The PDK used here is ASAP7 with modified .lib files: the timing, capacitance and power values were changed, while the .lef, .gds and wire RC files are unchanged. All results below are for the modified .lib, and differ from what the original PDK gives.

File: config.mk
export PLATFORM = asap7
export DESIGN_NAME = dot_result_requant
export DESIGN_NICKNAME = d
export VERILOG_FILES = /design/src/rtl/dot_result_requant_pkg.sv /design/src/rtl/dot_result_requant_lane.sv /design/src/rtl/dot_result_requant.sv
export SDC_FILE = /design/constraint.sdc
export NUM_CORES = 2
export LEC_CHECK = 0
export ABC_AREA = 0
export BUFFER_PORTS_ARGS = -buffer_cell BUFx4_ASAP7_75t_R
export CAP_MARGIN = 25
export CORE_ASPECT_RATIO = 0.75
export CORE_UTILIZATION = 40
export CORNER = TC
export CTS_BUF_LIST = BUFx8_ASAP7_75t_R
export DETAILED_ROUTE_END_ITERATION = 7
export SKIP_LAST_GASP = 1
export SLEW_MARGIN = 20
export SYNTH_ARGS = -nofsm -noshare
export SYNTH_HDL_FRONTEND = slang
export SYNTH_SLANG_ARGS = --single-unit
export TC_NLDM_LIB_FILES = /design/modified/asap7sc7p5t_AO_RVT_TT_nldm_211120.lib /design/modified/asap7sc7p5t_INVBUF_RVT_TT_nldm_220122.lib /design/modified/asap7sc7p5t_OA_RVT_TT_nldm_211120.lib /design/modified/asap7sc7p5t_SIMPLE_RVT_TT_nldm_211120.lib /design/modified/asap7sc7p5t_SEQ_RVT_TT_nldm_220123.lib
File: constraint.sdc
# times in ps, capacitances in fF
create_clock -name clk -period 1816 [get_ports clk]
set_input_delay 181.6 -clock clk [delete_from_list [all_inputs] [get_ports clk]]
set_output_delay 181.6 -clock clk [all_outputs]
set_load 1 [all_outputs]
File: src/rtl/dot_result_requant_pkg.sv
// Shared widths, requant configuration type and output saturation helper
// for the dot-product result requantizer.
package dot_result_requant_pkg;

  localparam int IN_WIDTH    = 32;
  localparam int SCALE_WIDTH = 16;
  localparam int OUT_WIDTH   = 8;
  localparam int SHIFT_WIDTH = 5;
  localparam int PROD_WIDTH  = IN_WIDTH + SCALE_WIDTH + 1;
  localparam int SUM_WIDTH   = PROD_WIDTH + 1;

  localparam logic signed [SUM_WIDTH-1:0] OUT_MAX = SUM_WIDTH'((2 ** (OUT_WIDTH - 1)) - 1);
  localparam logic signed [SUM_WIDTH-1:0] OUT_MIN = SUM_WIDTH'(-(2 ** (OUT_WIDTH - 1)));

  typedef struct packed {
    logic [SCALE_WIDTH-1:0] scale;
    logic [SHIFT_WIDTH-1:0] shift;
    logic [OUT_WIDTH-1:0]   zero_point;
  } requant_cfg_t;

  function automatic logic signed [OUT_WIDTH-1:0] saturate(input logic signed [SUM_WIDTH-1:0] v);
    logic signed [OUT_WIDTH-1:0] res;
    if (v > OUT_MAX)      res = OUT_WIDTH'(OUT_MAX);
    else if (v < OUT_MIN) res = OUT_WIDTH'(OUT_MIN);
    else                  res = OUT_WIDTH'(v);
    return res;
  endfunction

endpackage

File: src/rtl/dot_result_requant_lane.sv
// Two-stage requant arithmetic for one element: scale multiply, then
// rounding shift, zero-point offset and saturation with a clamp flag.
module dot_result_requant_lane
  import dot_result_requant_pkg::*;
(
  input  logic                        clk,
  input  logic                        rst_n,
  input  logic                        i_adv,
  input  logic                        i_valid,
  input  logic                        i_last,
  input  logic signed [IN_WIDTH-1:0]  i_data,
  input  requant_cfg_t                i_cfg,
  output logic                        o_s1_valid,
  output logic                        o_valid,
  output logic                        o_last,
  output logic                        o_sat,
  output logic signed [OUT_WIDTH-1:0] o_data
);

  logic                         r_s1_valid;
  logic                         r_s1_last;
  logic signed [PROD_WIDTH-1:0] r_prod;
  logic [SHIFT_WIDTH-1:0]       r_shift;
  logic signed [OUT_WIDTH-1:0]  r_zp;
  logic                         r_s2_valid;
  logic                         r_s2_last;
  logic                         r_s2_sat;
  logic signed [OUT_WIDTH-1:0]  r_s2_data;

  logic signed [PROD_WIDTH-1:0] w_prod;
  logic signed [PROD_WIDTH-1:0] w_half;
  logic signed [PROD_WIDTH-1:0] w_rounded;
  logic signed [SUM_WIDTH-1:0]  w_sum;

  // Zero-extended scale keeps the multiply signed and exact.
  assign w_prod = PROD_WIDTH'(i_data) * PROD_WIDTH'($signed({1'b0, i_cfg.scale}));

  always_comb begin
    w_half    = (r_shift == '0) ? '0 : (PROD_WIDTH'(1) << (r_shift - SHIFT_WIDTH'(1)));
    w_rounded = (r_prod + w_half) >>> r_shift;
    w_sum     = SUM_WIDTH'(w_rounded) + SUM_WIDTH'(r_zp);
  end

  always_ff @(posedge clk or negedge rst_n) begin
    if (!rst_n) begin
      r_s1_valid <= 1'b0;
      r_s1_last  <= 1'b0;
      r_prod     <= '0;
      r_shift    <= '0;
      r_zp       <= '0;
      r_s2_valid <= 1'b0;
      r_s2_last  <= 1'b0;
      r_s2_sat   <= 1'b0;
      r_s2_data  <= '0;
    end else if (i_adv) begin
      r_s1_valid <= i_valid;
      r_s1_last  <= i_valid && i_last;
      r_prod     <= w_prod;
      r_shift    <= i_cfg.shift;
      r_zp       <= $signed(i_cfg.zero_point);
      r_s2_valid <= r_s1_valid;
      r_s2_last  <= r_s1_last;
      r_s2_sat   <= (w_sum > OUT_MAX) || (w_sum < OUT_MIN);
      r_s2_data  <= saturate(w_sum);
    end
  end

  assign o_s1_valid = r_s1_valid;
  assign o_valid    = r_s2_valid;
  assign o_last     = r_s2_last;
  assign o_sat      = r_s2_sat;
  assign o_data     = r_s2_data;

endmodule

File: src/rtl/dot_result_requant.sv
// Requantizes INT32 dot-product results to INT8 and packs PACK elements per
// AXI-Stream beat; holds handshake, per-packet config latch and sat counter.
module dot_result_requant
  import dot_result_requant_pkg::*;
#(
  parameter int PACK      = 4,
  parameter int CNT_WIDTH = 16
) (
  input  logic                        clk,
  input  logic                        rst_n,
  input  logic signed [IN_WIDTH-1:0]  s_axis_tdata,
  input  logic                        s_axis_tvalid,
  output logic                        s_axis_tready,
  input  logic                        s_axis_tlast,
  output logic [OUT_WIDTH*PACK-1:0]   m_axis_tdata,
  output logic [PACK-1:0]             m_axis_tkeep,
  output logic                        m_axis_tvalid,
  input  logic                        m_axis_tready,
  output logic                        m_axis_tlast,
  input  logic [SCALE_WIDTH-1:0]      cfg_scale,
  input  logic [SHIFT_WIDTH-1:0]      cfg_shift,
  input  logic [OUT_WIDTH-1:0]        cfg_zero_point,
  input  logic                        clear_stats,
  output logic [CNT_WIDTH-1:0]        sat_count,
  output logic                        busy
);

  localparam int IDX_WIDTH = (PACK > 1) ? $clog2(PACK) : 1;

  logic                               r_rdy;
  logic                               r_first;
  requant_cfg_t                       r_cfg;
  logic [PACK-1:0][OUT_WIDTH-1:0]     r_data;
  logic [PACK-1:0]                    r_keep;
  logic                               r_tvalid;
  logic                               r_tlast;
  logic [IDX_WIDTH-1:0]               r_idx;
  logic [CNT_WIDTH-1:0]               r_sat_cnt;

  logic                               w_adv;
  logic                               w_accept;
  requant_cfg_t                       w_cfg_live;
  requant_cfg_t                       w_cfg;
  logic                               w_s1_valid;
  logic                               w_s2_valid;
  logic                               w_s2_last;
  logic                               w_s2_sat;
  logic signed [OUT_WIDTH-1:0]        w_s2_data;
  logic [PACK-1:0][OUT_WIDTH-1:0]     w_data_nxt;
  logic [PACK-1:0]                    w_keep_nxt;
  logic                               w_tvalid_nxt;
  logic                               w_tlast_nxt;
  logic [IDX_WIDTH-1:0]               w_idx_nxt;

  assign w_adv         = !r_tvalid || m_axis_tready;
  assign s_axis_tready = r_rdy && w_adv;
  assign w_accept      = s_axis_tvalid && s_axis_tready;

  // The first beat of a packet uses the live config; later beats reuse the latch.
  assign w_cfg_live = '{scale: cfg_scale, shift: cfg_shift, zero_point: cfg_zero_point};
  assign w_cfg      = r_first ? w_cfg_live : r_cfg;

  dot_result_requant_lane u_lane (
    .clk        (clk),
    .rst_n      (rst_n),
    .i_adv      (w_adv),
    .i_valid    (w_accept),
    .i_last     (s_axis_tlast),
    .i_data     (s_axis_tdata),
    .i_cfg      (w_cfg),
    .o_s1_valid (w_s1_valid),
    .o_valid    (w_s2_valid),
    .o_last     (w_s2_last),
    .o_sat      (w_s2_sat),
    .o_data     (w_s2_data)
  );

  // A beat being handed off this cycle is cleared so unused lanes read as zero.
  always_comb begin
    w_data_nxt   = r_tvalid ? '0 : r_data;
    w_keep_nxt   = r_tvalid ? '0 : r_keep;
    w_idx_nxt    = r_idx;
    w_tvalid_nxt = 1'b0;
    w_tlast_nxt  = 1'b0;
    if (w_s2_valid) begin
      w_data_nxt[r_idx] = w_s2_data;
      w_keep_nxt[r_idx] = 1'b1;
      if (w_s2_last || (r_idx == IDX_WIDTH'(PACK - 1))) begin
        w_tvalid_nxt = 1'b1;
        w_tlast_nxt  = w_s2_last;
        w_idx_nxt    = '0;
      end else begin
        w_idx_nxt = r_idx + IDX_WIDTH'(1);
      end
    end
  end

  always_ff @(posedge clk or negedge rst_n) begin
    if (!rst_n) begin
      r_rdy    <= 1'b0;
      r_first  <= 1'b1;
      r_cfg    <= '0;
      r_data   <= '0;
      r_keep   <= '0;
      r_tvalid <= 1'b0;
      r_tlast  <= 1'b0;
      r_idx    <= '0;
    end else begin
      r_rdy <= 1'b1;
      if (w_accept) begin
        r_first <= s_axis_tlast;
        if (r_first) r_cfg <= w_cfg_live;
      end
      if (w_adv) begin
        r_data   <= w_data_nxt;
        r_keep   <= w_keep_nxt;
        r_tvalid <= w_tvalid_nxt;
        r_tlast  <= w_tlast_nxt;
        r_idx    <= w_idx_nxt;
      end
    end
  end

  always_ff @(posedge clk or negedge rst_n) begin
    if (!rst_n) begin
      r_sat_cnt <= '0;
    end else if (clear_stats) begin
      r_sat_cnt <= '0;
    end else if (w_adv && w_s2_valid && w_s2_sat && (r_sat_cnt != '1)) begin
      r_sat_cnt <= r_sat_cnt + CNT_WIDTH'(1);
    end
  end

  assign m_axis_tdata  = r_data;
  assign m_axis_tkeep  = r_keep;
  assign m_axis_tvalid = r_tvalid;
  assign m_axis_tlast  = r_tlast;
  assign sat_count     = r_sat_cnt;
  assign busy          = w_s1_valid || w_s2_valid || (r_idx != '0) || r_tvalid;

endmodule

File: asap7_excerpts/config.mk
# From asap7/config.mk (excerpt)
# The design's config.mk overrides what is set with ?=.
export DONT_USE_CELLS          = *x1p*_ASAP7* *xp*_ASAP7*
export DONT_USE_CELLS          += SDF* ICG*
export IO_PLACER_H             ?= M4
export IO_PLACER_V             ?= M5
export PLACE_DENSITY ?= 0.60
export MIN_ROUTING_LAYER       ?= M2
export MIN_CLK_ROUTING_LAYER   ?= M4
export MAX_ROUTING_LAYER       ?= M7
File: asap7_excerpts/tech.lef
# From asap7/lef/asap7_tech_1x_201209.lef (excerpt)
LAYER M1
  TYPE ROUTING ;
  DIRECTION VERTICAL ;
  PITCH 0.036 ;
  WIDTH 0.018 ;
END M1
LAYER M2
  TYPE ROUTING ;
  DIRECTION HORIZONTAL ;
  WIDTH 0.018 ;
  PITCH 0.045 0.036 ;
END M2
LAYER M3
  TYPE ROUTING ;
  DIRECTION VERTICAL ;
  PITCH 0.036 ;
  WIDTH 0.018 ;
END M3
LAYER M4
  TYPE ROUTING ;
  DIRECTION HORIZONTAL ;
  PITCH 0.048 ;
  WIDTH 0.024 ;
END M4
LAYER M5
  TYPE ROUTING ;
  DIRECTION VERTICAL ;
  PITCH 0.048 ;
  WIDTH 0.024 ;
END M5
LAYER M6
  TYPE ROUTING ;
  DIRECTION HORIZONTAL ;
  PITCH 0.064 ;
  WIDTH 0.032 ;
END M6
LAYER M7
  TYPE ROUTING ;
  DIRECTION VERTICAL ;
  PITCH 0.064 ;
  WIDTH 0.032 ;
  TYPE ROUTING ;
  DIRECTION VERTICAL ;
END M7
# From asap7/lef/asap7sc7p5t_28_R_1x_220121a.lef (excerpt)
SITE asap7sc7p5t
  CLASS CORE ;
  SIZE 0.054 BY 0.270 ;
END asap7sc7p5t
File: asap7_excerpts/setRC.tcl
# From asap7/setRC.tcl (excerpt)
# Resistance in kohm and capacitance in fF, per um of wire. Final timing uses extracted values instead.
set_layer_rc -layer M2 -resistance 4.62311E-02 -capacitance 1.84542E-01
set_layer_rc -layer M3 -resistance 3.63251E-02 -capacitance 1.53955E-01
set_layer_rc -layer M4 -resistance 2.03083E-02 -capacitance 1.89434E-01
set_layer_rc -layer M5 -resistance 1.93005E-02 -capacitance 1.71593E-01
set_layer_rc -layer M6 -resistance 1.18619E-02 -capacitance 1.76146E-01
set_layer_rc -layer M7 -resistance 1.25311E-02 -capacitance 1.47030E-01
set_wire_rc -signal -resistance 3.23151E-02 -capacitance 1.73323E-01
set_wire_rc -clock -resistance 5.13971E-02 -capacitance 1.44549E-01
File: asap7_excerpts/modified/cells.lib
/* modified .lib: these are not the original PDK's values */
/* Excerpt of the modified library that the flow read. It holds, for a selection of cell families,
   the type with the most total area after synthesis. It also covers part of the worst setup path
   after synthesis. Some of that path's arcs have their delay table, with only the index points near
   the path's slews and loads. Where several tables fit an arc's edges, the slowest sets its delay;
   tables that set no delay on this path are left out. Further tables are examples, with their first
   few index points only. All files have the units and conditions of the first. Everything else is
   left out. */
/* /design/modified/asap7sc7p5t_AO_RVT_TT_nldm_211120.lib (modified) */
library (asap7sc7p5t_AO_RVT_TT_nldm_211120) {
  delay_model : table_lookup;
  capacitive_load_unit (1,ff);
  leakage_power_unit : "1pW";
  time_unit : "1ps";
  voltage_unit : "1V";
  input_threshold_pct_fall : 50;
  input_threshold_pct_rise : 50;
  nom_voltage : 0.7;
  output_threshold_pct_fall : 50;
  output_threshold_pct_rise : 50;
  slew_lower_threshold_pct_fall : 10;
  slew_lower_threshold_pct_rise : 10;
  slew_upper_threshold_pct_fall : 90;
  slew_upper_threshold_pct_rise : 90;
  lu_table_template (delay_template_7x7_x1) {
    variable_1 : input_net_transition;
    variable_2 : total_output_net_capacitance;
  }
  cell (AO211x2_ASAP7_75t_R) {
    area : 0.23328;
    pin (Y) {
      direction : output;
      function : "(A1 * A2) + (B) + (C)";
      timing () {
        related_pin : "B";
        timing_sense : positive_unate;
        timing_type : combinational;
        when : "(A1 * !A2 * !C)";
        cell_fall (delay_template_7x7_x1) {
          index_1 ("5, 10, 20");
          index_2 ("1.44, 2.88, 5.76");
          values ( \
            "30.5226, 34.9776, 42.3733", \
            "32.1772, 36.6485, 44.0465", \
            "35.3988, 39.8565, 47.2628" \
          );
        }
      }
    }
    pin (A1) {
      direction : input;
      capacitance : 1.06749;
      rise_capacitance : 1.04988;
      fall_capacitance : 1.06749;
    }
    pin (A2) {
      direction : input;
      capacitance : 1.00582;
      rise_capacitance : 0.996856;
      fall_capacitance : 1.00582;
    }
    pin (B) {
      direction : input;
      capacitance : 0.967758;
      rise_capacitance : 0.951594;
      fall_capacitance : 0.967758;
    }
    pin (C) {
      direction : input;
      capacitance : 1.01465;
      rise_capacitance : 1.01465;
      fall_capacitance : 1.01249;
    }
  }
  cell (AO21x1_ASAP7_75t_R) {
    area : 0.08748;
    leakage_power () {
      value : 59.4532;
    }
    pin (Y) {
      direction : output;
      function : "(A1 * A2) + (B)";
    }
    pin (A1) {
      direction : input;
      capacitance : 0.656109;
      rise_capacitance : 0.656109;
      fall_capacitance : 0.646025;
    }
    pin (A2) {
      direction : input;
      capacitance : 0.672624;
      rise_capacitance : 0.672624;
      fall_capacitance : 0.67214;
    }
    pin (B) {
      direction : input;
      capacitance : 0.67347;
      rise_capacitance : 0.666122;
      fall_capacitance : 0.67347;
    }
  }
}
/* /design/modified/asap7sc7p5t_INVBUF_RVT_TT_nldm_220122.lib (modified) */
library (asap7sc7p5t_INVBUF_RVT_TT_nldm_211120) {
  lu_table_template (delay_template_7x7_x1) {
    variable_1 : input_net_transition;
    variable_2 : total_output_net_capacitance;
  }
  cell (BUFx2_ASAP7_75t_R) {
    area : 0.0729;
    leakage_power () {
      value : 83.2199;
    }
    pin (Y) {
      direction : output;
      function : "A";
      timing () {
        related_pin : "A";
        timing_sense : positive_unate;
        timing_type : combinational;
        cell_fall (delay_template_7x7_x1) {
          index_1 ("10, 20, 40, 80");
          index_2 ("5.76, 11.52");
          values ( \
            "25.0695, 33.5868", \
            "28.1736, 36.7807", \
            "34.061, 42.6126", \
            "42.3287, 50.9726" \
          );
        }
      }
    }
    pin (A) {
      direction : input;
      capacitance : 0.534279;
      rise_capacitance : 0.534279;
      fall_capacitance : 0.53423;
    }
  }
  cell (INVx1_ASAP7_75t_R) {
    area : 0.04374;
    leakage_power () {
      value : 29.1605;
    }
    pin (Y) {
      direction : output;
      function : "!A";
      timing () {
        related_pin : "A";
        timing_sense : negative_unate;
        timing_type : combinational;
        cell_rise (delay_template_7x7_x1) {
          index_1 ("10, 20");
          index_2 ("2.88, 5.76, 11.52");
          values ( \
            "18.6979, 31.037, 55.5568", \
            "22.8578, 35.0541, 59.4451" \
          );
        }
      }
    }
    pin (A) {
      direction : input;
      capacitance : 0.750113;
      rise_capacitance : 0.750113;
      fall_capacitance : 0.749773;
    }
  }
}
/* /design/modified/asap7sc7p5t_OA_RVT_TT_nldm_211120.lib (modified) */
library (asap7sc7p5t_OA_RVT_TT_nldm_211120) {
  lu_table_template (delay_template_7x7_x1) {
    variable_1 : input_net_transition;
    variable_2 : total_output_net_capacitance;
  }
  cell (OA21x2_ASAP7_75t_R) {
    area : 0.10206;
    leakage_power () {
      value : 103.137;
    }
    pin (Y) {
      direction : output;
      function : "(A1 * B) + (A2 * B)";
    }
    pin (A1) {
      direction : input;
      capacitance : 0.676714;
      rise_capacitance : 0.667517;
      fall_capacitance : 0.676714;
    }
    pin (A2) {
      direction : input;
      capacitance : 0.713567;
      rise_capacitance : 0.712387;
      fall_capacitance : 0.713567;
    }
    pin (B) {
      direction : input;
      capacitance : 0.698638;
      rise_capacitance : 0.698638;
      fall_capacitance : 0.689435;
    }
  }
  cell (OA221x2_ASAP7_75t_R) {
    area : 0.23328;
    pin (Y) {
      direction : output;
      function : "(A1 * B1 * C) + (A1 * B2 * C) + (A2 * B1 * C) + (A2 * B2 * C)";
      timing () {
        related_pin : "B2";
        timing_sense : positive_unate;
        timing_type : combinational;
        when : "(A1 * !A2 * !B1 * C)";
        cell_fall (delay_template_7x7_x1) {
          index_1 ("5, 10, 20");
          index_2 ("1.44, 2.88");
          values ( \
            "31.7064, 35.6082", \
            "32.9516, 36.8508", \
            "35.7931, 39.6819" \
          );
        }
      }
    }
    pin (A1) {
      direction : input;
      capacitance : 1.05659;
      rise_capacitance : 1.05659;
      fall_capacitance : 1.04616;
    }
    pin (A2) {
      direction : input;
      capacitance : 1.13229;
      rise_capacitance : 1.13229;
      fall_capacitance : 1.11274;
    }
    pin (B1) {
      direction : input;
      capacitance : 1.03406;
      rise_capacitance : 1.03406;
      fall_capacitance : 1.02505;
    }
    pin (B2) {
      direction : input;
      capacitance : 1.11332;
      rise_capacitance : 1.11332;
      fall_capacitance : 1.09561;
    }
    pin (C) {
      direction : input;
      capacitance : 1.09571;
      rise_capacitance : 1.09506;
      fall_capacitance : 1.09571;
    }
  }
}
/* /design/modified/asap7sc7p5t_SIMPLE_RVT_TT_nldm_211120.lib (modified) */
library (asap7sc7p5t_SIMPLE_RVT_TT_nldm_211120) {
  lu_table_template (delay_template_7x7_x1) {
    variable_1 : input_net_transition;
    variable_2 : total_output_net_capacitance;
  }
  power_lut_template (power_template_7x7_x1) {
    variable_1 : input_transition_time;
    variable_2 : total_output_net_capacitance;
  }
  cell (AND2x2_ASAP7_75t_R) {
    area : 0.08748;
    leakage_power () {
      value : 56.9187;
    }
    pin (Y) {
      direction : output;
      function : "(A * B)";
      timing () {
        related_pin : "A";
        timing_sense : positive_unate;
        timing_type : combinational;
        cell_rise (delay_template_7x7_x1) {
          index_1 ("5, 10");
          index_2 ("1.44, 2.88");
          values ( \
            "19.8178, 23.4722", \
            "21.0531, 24.6965" \
          );
        }
      }
      internal_power () {
        related_pin : "B";
        rise_power (power_template_7x7_x1) {
          index_1 ("5, 10");
          index_2 ("1.44, 2.88");
          values ( \
            "0.117315, 0.122626", \
            "0.115049, 0.120302" \
          );
        }
      }
    }
    pin (A) {
      direction : input;
      capacitance : 0.618657;
      rise_capacitance : 0.618657;
      fall_capacitance : 0.601732;
    }
    pin (B) {
      direction : input;
      capacitance : 0.673692;
      rise_capacitance : 0.673312;
      fall_capacitance : 0.673692;
    }
  }
  cell (FAx1_ASAP7_75t_R) {
    area : 0.20412;
    leakage_power () {
      value : 118.826;
    }
    pin (CON) {
      direction : output;
      function : "(!A * !B) + (!A * !CI) + (!B * !CI)";
      internal_power () {
        related_pin : "CI";
        when : "(!A * B)";
        rise_power (power_template_7x7_x1) {
          index_1 ("5, 10, 20");
          index_2 ("0.72, 1.44, 2.88");
          values ( \
            "0.229618, 0.23051, 0.231355", \
            "0.227994, 0.228779, 0.229818", \
            "0.223038, 0.225419, 0.226891" \
          );
        }
      }
    }
    pin (SN) {
      direction : output;
      function : "(A * B * !CI) + (A * !B * CI) + (!A * B * CI) + (!A * !B * !CI)";
    }
    pin (A) {
      direction : input;
      capacitance : 2.32024;
      rise_capacitance : 2.31558;
      fall_capacitance : 2.32024;
    }
    pin (B) {
      direction : input;
      capacitance : 2.53582;
      rise_capacitance : 2.53474;
      fall_capacitance : 2.53582;
    }
    pin (CI) {
      direction : input;
      capacitance : 1.89796;
      rise_capacitance : 1.89522;
      fall_capacitance : 1.89796;
    }
  }
  cell (MAJx2_ASAP7_75t_R) {
    area : 0.13122;
    pin (Y) {
      direction : output;
      function : "(A * B) + (A * C) + (B * C)";
      timing () {
        related_pin : "C";
        timing_sense : positive_unate;
        timing_type : combinational;
        when : "(!A * B)";
        cell_fall (delay_template_7x7_x1) {
          index_1 ("5, 10, 20, 40");
          index_2 ("1.44, 2.88, 5.76");
          values ( \
            "23.0372, 26.0559, 31.0323", \
            "24.4183, 27.4406, 32.4164", \
            "26.8652, 29.8883, 34.8635", \
            "31.2985, 34.312, 39.3026" \
          );
        }
      }
    }
    pin (A) {
      direction : input;
      capacitance : 0.758975;
      rise_capacitance : 0.758513;
      fall_capacitance : 0.758975;
    }
    pin (B) {
      direction : input;
      capacitance : 1.43219;
      rise_capacitance : 1.42084;
      fall_capacitance : 1.43219;
    }
    pin (C) {
      direction : input;
      capacitance : 1.21794;
      rise_capacitance : 1.21794;
      fall_capacitance : 1.21689;
    }
  }
  cell (NAND2x1_ASAP7_75t_R) {
    area : 0.08748;
    leakage_power () {
      value : 31.0201;
    }
    pin (Y) {
      direction : output;
      function : "(!A) + (!B)";
      timing () {
        related_pin : "A";
        timing_sense : negative_unate;
        timing_type : combinational;
        cell_rise (delay_template_7x7_x1) {
          index_1 ("10, 20");
          index_2 ("1.44, 2.88");
          values ( \
            "16.5179, 22.7987", \
            "20.4424, 26.801" \
          );
        }
      }
    }
    pin (A) {
      direction : input;
      capacitance : 1.35655;
      rise_capacitance : 1.35655;
      fall_capacitance : 1.30694;
    }
    pin (B) {
      direction : input;
      capacitance : 1.35675;
      rise_capacitance : 1.35471;
      fall_capacitance : 1.35675;
    }
  }
  cell (NOR2x1_ASAP7_75t_R) {
    area : 0.08748;
    leakage_power () {
      value : 35.287;
    }
    pin (Y) {
      direction : output;
      function : "(!A * !B)";
      timing () {
        related_pin : "A";
        timing_sense : negative_unate;
        timing_type : combinational;
        cell_rise (delay_template_7x7_x1) {
          index_1 ("5, 10");
          index_2 ("0.72, 1.44, 2.88");
          values ( \
            "8.45149, 11.0064, 16.0395", \
            "9.82071, 12.3957, 17.455" \
          );
        }
      }
    }
    pin (A) {
      direction : input;
      capacitance : 1.472;
      rise_capacitance : 1.4167;
      fall_capacitance : 1.472;
    }
    pin (B) {
      direction : input;
      capacitance : 1.49525;
      rise_capacitance : 1.49525;
      fall_capacitance : 1.49162;
    }
  }
  cell (OR3x1_ASAP7_75t_R) {
    area : 0.08748;
    leakage_power () {
      value : 58.284;
    }
    pin (Y) {
      direction : output;
      function : "(A) + (B) + (C)";
    }
    pin (A) {
      direction : input;
      capacitance : 0.627;
      rise_capacitance : 0.627;
      fall_capacitance : 0.624777;
    }
    pin (B) {
      direction : input;
      capacitance : 0.586246;
      rise_capacitance : 0.574248;
      fall_capacitance : 0.586246;
    }
    pin (C) {
      direction : input;
      capacitance : 0.586549;
      rise_capacitance : 0.573431;
      fall_capacitance : 0.586549;
    }
  }
  cell (OR4x1_ASAP7_75t_R) {
    area : 0.10206;
    pin (Y) {
      direction : output;
      function : "(A) + (B) + (C) + (D)";
      timing () {
        related_pin : "D";
        timing_sense : positive_unate;
        timing_type : combinational;
        cell_fall (delay_template_7x7_x1) {
          index_1 ("10, 20, 40");
          index_2 ("0.72, 1.44");
          values ( \
            "44.8447, 49.6739", \
            "47.0633, 51.9174", \
            "51.1238, 55.9638" \
          );
        }
      }
    }
    pin (A) {
      direction : input;
      capacitance : 0.631946;
      rise_capacitance : 0.631946;
      fall_capacitance : 0.628048;
    }
    pin (B) {
      direction : input;
      capacitance : 0.584966;
      rise_capacitance : 0.573538;
      fall_capacitance : 0.584966;
    }
    pin (C) {
      direction : input;
      capacitance : 0.580644;
      rise_capacitance : 0.569251;
      fall_capacitance : 0.580644;
    }
    pin (D) {
      direction : input;
      capacitance : 0.601266;
      rise_capacitance : 0.58808;
      fall_capacitance : 0.601266;
    }
  }
  cell (TIEHIx1_ASAP7_75t_R) {
    area : 0.04374;
    leakage_power () {
      value : 0.377038;
    }
    pin (H) {
      direction : output;
      function : "1";
    }
  }
  cell (XNOR2x2_ASAP7_75t_R) {
    area : 0.16038;
    leakage_power () {
      value : 108.807;
    }
    pin (Y) {
      direction : output;
      function : "(A * B) + (!A * !B)";
    }
    pin (A) {
      direction : input;
      capacitance : 1.42008;
      rise_capacitance : 1.41385;
      fall_capacitance : 1.42008;
    }
    pin (B) {
      direction : input;
      capacitance : 1.37291;
      rise_capacitance : 1.37291;
      fall_capacitance : 1.22022;
    }
  }
  cell (XOR2x2_ASAP7_75t_R) {
    area : 0.16038;
    pin (Y) {
      direction : output;
      function : "(A * !B) + (!A * B)";
      timing () {
        related_pin : "A";
        timing_sense : negative_unate;
        timing_type : combinational;
        when : "B";
        cell_rise (delay_template_7x7_x1) {
          index_1 ("40, 80");
          index_2 ("1.44, 2.88, 5.76");
          values ( \
            "29.9872, 32.6866, 37.3123", \
            "35.2989, 37.9841, 42.6016" \
          );
        }
      }
    }
    pin (A) {
      direction : input;
      capacitance : 1.34442;
      rise_capacitance : 1.22515;
      fall_capacitance : 1.34442;
    }
    pin (B) {
      direction : input;
      capacitance : 1.41917;
      rise_capacitance : 1.41917;
      fall_capacitance : 1.40793;
    }
  }
}
/* /design/modified/asap7sc7p5t_SEQ_RVT_TT_nldm_220123.lib (modified) */
library (asap7sc7p5t_SEQ_RVT_TT_nldm_220123) {
  lu_table_template (delay_template_7x7) {
    variable_1 : input_net_transition;
    variable_2 : total_output_net_capacitance;
  }
  power_lut_template (passive_power_template_7x1) {
    variable_1 : input_transition_time;
  }
  cell (DFFASRHQNx1_ASAP7_75t_R) {
    area : 0.37908;
    leakage_power () {
      value : 118.308;
    }
    pin (QN) {
      direction : output;
      function : "IQN";
      timing () {
        related_pin : "CLK";
        timing_sense : non_unate;
        timing_type : rising_edge;
        cell_rise (delay_template_7x7) {
          index_1 ("5, 10");
          index_2 ("0.72, 1.44");
          values ( \
            "40.5159, 44.6134", \
            "41.8785, 45.9745" \
          );
        }
      }
    }
    pin (CLK) {
      direction : input;
      capacitance : 0.634172;
      rise_capacitance : 0.634172;
      fall_capacitance : 0.631702;
      internal_power () {
        when : "(!D * !RESETN * !SETN * !QN)";
        rise_power (passive_power_template_7x1) {
          index_1 ("5, 10, 20");
          values ( \
            "0.256333, 0.253544, 0.248859" \
          );
        }
      }
    }
    pin (D) {
      direction : input;
      capacitance : 0.7695;
      rise_capacitance : 0.7695;
      fall_capacitance : 0.765494;
    }
    pin (RESETN) {
      direction : input;
      capacitance : 1.01351;
      rise_capacitance : 1.01351;
      fall_capacitance : 1.01013;
    }
    pin (SETN) {
      direction : input;
      capacitance : 1.47885;
      rise_capacitance : 1.47582;
      fall_capacitance : 1.47885;
    }
    ff (IQN,IQNN) {
      clear : "!SETN";
      clocked_on : "CLK";
      next_state : "!D";
      preset : "!RESETN";
    }
  }
}
(results with the modified .lib)
-- Use of the excerpt's cells after synthesis
- instances and area (cell type ; number ; area (µm²)):
    FAx1 ; 469 ; 95.732
    DFFASRHQNx1 ; 162 ; 61.411
    AND2x2 ; 661 ; 57.824
    INVx1 ; 989 ; 43.259
    XNOR2x2 ; 253 ; 40.576
    BUFx2 ; 337 ; 24.567
    NAND2x1 ; 269 ; 23.532
    AO21x1 ; 228 ; 19.945
    OA21x2 ; 164 ; 16.738
    OR3x1 ; 164 ; 14.347
    NOR2x1 ; 155 ; 13.559
    XOR2x2 ; 79 ; 12.670
    OR4x1 ; 89 ; 9.083
    MAJx2 ; 62 ; 8.136
    AO211x2 ; 24 ; 5.599
    OA221x2 ; 7 ; 1.633
    TIEHIx1 ; 1 ; 0.044
    other types (43) ; 1092 ; 138.233
    total ; 5205 ; 586.889

-- Worst setup path after synthesis, arc by arc
No wires, ideal clock.
- path type: input port to flip-flop
- input arrival: 181.6 ps
- arc by arc (cell type ; arc ; edges ; slew at the input (ps) ; load capacitance (fF) ; arc delay (ps)):
    NAND2x1 ; B->Y ; fall->rise ; 0.0 ; 1.52 ; 11.0
    OAI21x1 ; B->Y ; rise->fall ; 29.0 ; 5.27 ; 28.9
    BUFx2 ; A->Y ; fall->fall ; 40.7 ; 6.60 ; 35.5
    BUFx2 ; A->Y ; fall->fall ; 23.7 ; 8.10 ; 32.8
    NAND2x1 ; B->Y ; fall->rise ; 27.7 ; 1.90 ; 22.9
    FAx1 ; CI->SN ; rise->fall ; 28.5 ; 2.54 ; 66.6
    FAx1 ; B->CON ; fall->rise ; 49.8 ; 2.64 ; 42.6
    FAx1 ; CON->SN ; rise->fall ; 59.0 ; 1.28 ; 21.6
    OR3x1 ; B->Y ; fall->fall ; 34.1 ; 0.75 ; 40.8
    INVx1 ; A->Y ; fall->rise ; 16.3 ; 3.95 ; 25.9
    FAx1 ; B->SN ; rise->fall ; 40.6 ; 2.82 ; 74.0
    XOR2x2 ; A->Y ; fall->rise ; 53.3 ; 2.53 ; 33.8
    [20 not listed] ; -- ; -- ; -- ; -- ; --
    OA221x2 ; B2->Y ; fall->fall ; 12.6 ; 1.50 ; 33.9
    AO211x2 ; B->Y ; fall->fall ; 15.1 ; 0.44 ; 30.7
    AO22x1 ; A1->Y ; fall->fall ; 9.5 ; 1.31 ; 37.6
    NAND2x1 ; A->Y ; fall->rise ; 19.5 ; 2.80 ; 26.2
    AOI22x1 ; A2->Y ; rise->fall ; 35.3 ; 2.64 ; 29.4
    MAJx2 ; C->Y ; fall->fall ; 39.4 ; 1.22 ; 30.7
    MAJx2 ; C->Y ; fall->fall ; 9.8 ; 2.64 ; 26.9
    MAJx2 ; C->Y ; fall->fall ; 14.7 ; 1.22 ; 25.1
    MAJx2 ; C->Y ; fall->fall ; 9.8 ; 2.64 ; 26.9
    MAJx2 ; C->Y ; fall->fall ; 15.3 ; 1.91 ; 26.7
    OR4x1 ; D->Y ; fall->fall ; 13.8 ; 0.47 ; 44.0
    OA211x2 ; B->Y ; fall->fall ; 14.7 ; 0.77 ; 36.1
- data arrival time: 1613.9 ps
- required time: 1809.3 ps
- setup slack: 195.4 ps

(results with the modified .lib)
==> qor.yml <==
hold_ws_ps: 48.2
max_slew.worst_pin.slew_ps: 241
cpMaxStageDelayCell: "OAI21x1"
multiInputGateArea_um2: 455
slew_headroom_pct: 24.8
antenna_cells: 0
dr.pass1.iters: 5
outcome: "finished, final reports clean"
fin_crit_sh_pct: 93.7
max-cap-violations: 0
dieWidth_um: 46.2
ys_seq_elements: 162
rsz0062_at_grt: "no"
io_pins: 123
cp.required_ps: 1872
post_cts_resize_count: 0
layout-area-overhead-vs-synth_pct: 2.49
finalSetupViolations: 0
nNetsFinal: 5752
slew_violations: 0
die_h_um: 35.2
wl_per_cell_um: 2.79
initial_core_util_pct: 40.3
syn_inst: 5205
grt-ovfl-total: 0
critPathKind: "register to register"
hp-class: "register to register"
ctsHoldBuffers: 0
hold_violations: 0
grt_use_total_pct: 11.3
syn_area_um2: 587
clock_latency_ps: 66
wl_m2_mm: 6.25
top_layer: "M6"
nFillCells: 7432
route.final.wire_length_mm: 15.5
period_needed_ps: 1701
antenna_left: 0
seq_area_um2: 61.4
cts_tree: "built"
drc: 0
endpoint_kind: "register"
clockBufferDepth: 2
placed_area_um2: 595
place_ws_ps: 98.2
cp.arrival_ps: 1757
cts-root-buf: "BUFx8"
drive_gt1_share_pct: 34.9
path_clk_slew_ps: 23
io_buffer_count: 122
cts.sinks: 162
routabilityCongestion: 0.610
wl_m4_mm: 1.87
final_area_um2: 601
post-route-worst-setup-slack_ps: 115
vias_per_cell: 8.22
ys_seq_area_share_pct: 10.5
core_um2: 1460
synthArstFlopShare_pct: 100
synthDistinctLibCells: 60
cp_common_cell: "FAx1"
grt_pass1_vias: 40300
cts_made_buffers: 17
tns_ps: 0
grt_max_degree: 83
dieArea_um2: 1630
drt_iter0_markers: 1372
ys.flop_type: "DFFASRHQNx1"
worstPathMaxFanout: 33
vias: 45500
max_freq_mhz: 588
wl_m3_mm: 7.14
fin_skew_ps: 6.50
grt_pass1_wl_mm: 23.4
hpwl_mm: 12.4
cts_max_level: 4
crit_path_start_kind: "register"
cts_setup_buffers: 0
rows: 122
avgSynthCellArea_um2: 0.113
yosys_warnings: 1
slowest_delay_ps: 141
-- worst paths after layout --
check                                                 start  cells past startpoint                             to  slack (ps)
worst max-delay path                    r_first$_DFFE_PN1P_                     38  u_lane.r_prod[48]$_DFFE_PN0P_         115
worst min-delay path            m_axis_tkeep[2]$_DFFE_PN0P_                      1    m_axis_tkeep[2]$_DFFE_PN0P_          48
worst max register to register          r_first$_DFFE_PN1P_                     38  u_lane.r_prod[48]$_DFFE_PN0P_         115
worst min register to register  m_axis_tkeep[2]$_DFFE_PN0P_                      1    m_axis_tkeep[2]$_DFFE_PN0P_          48
max in group asynchronous                             rst_n                      2   u_lane.r_prod[2]$_DFFE_PN0P_        1511
min in group asynchronous                             rst_n                      1    m_axis_tdata[2]$_DFFE_PN0P_         131
-- synth_stat cells (5+ instances only) --
library cell	instances	share of area, %
AND3x1	167	2.5
OAI22x1	9	0.22
AO221x1	38	0.94
AND5x1	24	0.48
DFFASRHQNx1	162	10
NAND2x1	269	4.0
AND2x2	661	9.9
NOR3x1	30	0.82
AO211x2	24	0.95
AND4x1	91	1.6
OA211x2	122	2.4
OA221x2	7	0.28
OA33x2	7	0.17
AO33x2	6	0.15
AOI21x1	90	1.8
AO32x1	16	0.32
NAND3x1	27	0.74
INVx1	989	7.4
MAJx2	62	1.4
OA22x2	18	0.45
AOI221x1	28	0.97
OA222x2	5	0.15
AO22x1	17	0.38
NOR2x1	155	2.3
BUFx2	337	4.2
AOI211x1	51	1.5
OA31x2	39	1.5
OR4x1	89	1.5
AOI22x1	13	0.32
XOR2x2	79	2.2
OR2x2	100	1.5
OR3x1	164	2.4
AO21x1	228	3.4
FAx1	469	16
OAI21x1	94	1.9
BUFx3	9	0.13
OA21x2	164	2.9
OR5x1	28	0.56
XNOR2x2	253	6.9
AO31x2	34	1.4
-- logic make-up (layout without fill, tap and decap cells) --
group           count (synthesis)  in the layout  synth area share (%)
xor+xnor                      334            334                  9.13
flops                         162            162                  10.5
simple gates                 1818           1818                  28.7
buf+inv                      1345           1207                  12.0
compound gates               1014           1014                  22.1
other cells                     1            163               0.00745
fa+ha+maj                     531            531                  17.7
-- cell type report --
cell class,instances,share of cell area (%)
repair buffers,185,3.18
inverters,990,7.23
well taps,306,1.48
clock inverters,15,0.524
tie cells,163,1.19
multi-input cells,3697,75.7
flip-flops and latches,162,10.2
clock buffers,17,0.494
-- sequential cells by signal (all words and copies together), names as in the netlist --
register / flops
r_cfg: 29
r_rdy: 1
m_axis_tdata: 32
r_idx: 2
r_first: 1
u_lane.o_data: 8
m_axis_tkeep: 4
u_lane.o_s1_valid: 1
u_lane.o_last: 1
u_lane.r_prod: 49
m_axis_tlast: 1
m_axis_tvalid: 1
u_lane.r_s1_last: 1
u_lane.r_zp: 8
u_lane.r_shift: 5
sat_count: 16
u_lane.o_valid: 1
u_lane.o_sat: 1
-- metrics by stage --
step	cells	utilization [%]
6_report	5535	41.3
5_1_grt	5535	41.3
4_1_cts	5533	41.3
3_5_place_dp	5501	40.9
3_3_place_gp	5501	40.9
2_1_floorplan	5367	-
-- worst max-delay path: cells and delay by family, from the launching register on --
family / cells / cell delay (ps)
AO/OA/AOI/OAI: 16 / 732
buffers and inverters: 6 / 177
AND/OR/NAND/NOR: 7 / 267
flip-flops: 1 / 61
adder cells (fa/ha/maj): 9 / 416
-- routing by layer --
layer	track usage, %	vias to the layer above
M1	-	15800
M2	29.5	26300
M3	21.5	3207
M4	2.96	186
M5	1.25	6
M6	0	0
M7	0	-
-- placed cells by master, fill, tap and decap left out, types with 89 or more instances in the layout --
cell type / synthesis / layout
FAx1: 469 / 469
NOR2x1: 155 / 155
OA211x2: 122 / 122
NAND2x1: 269 / 269
AND3x1: 167 / 167
OAI21x1: 94 / 94
OR3x1: 164 / 164
BUFx4: 1 / 121
INVx1: 989 / 982
OR2x2: 100 / 100
AO21x1: 228 / 228
AOI21x1: 90 / 90
OR4x1: 89 / 89
DFFASRHQNx1: 162 / 162
AND2x2: 661 / 661
AND4x1: 91 / 91
TIEHIx1: 1 / 163
OA21x2: 164 / 164
XNOR2x2: 253 / 253
Power is not shown: default switching activity piles up to over one toggle a cycle in this logic, so the estimate is an artifact.
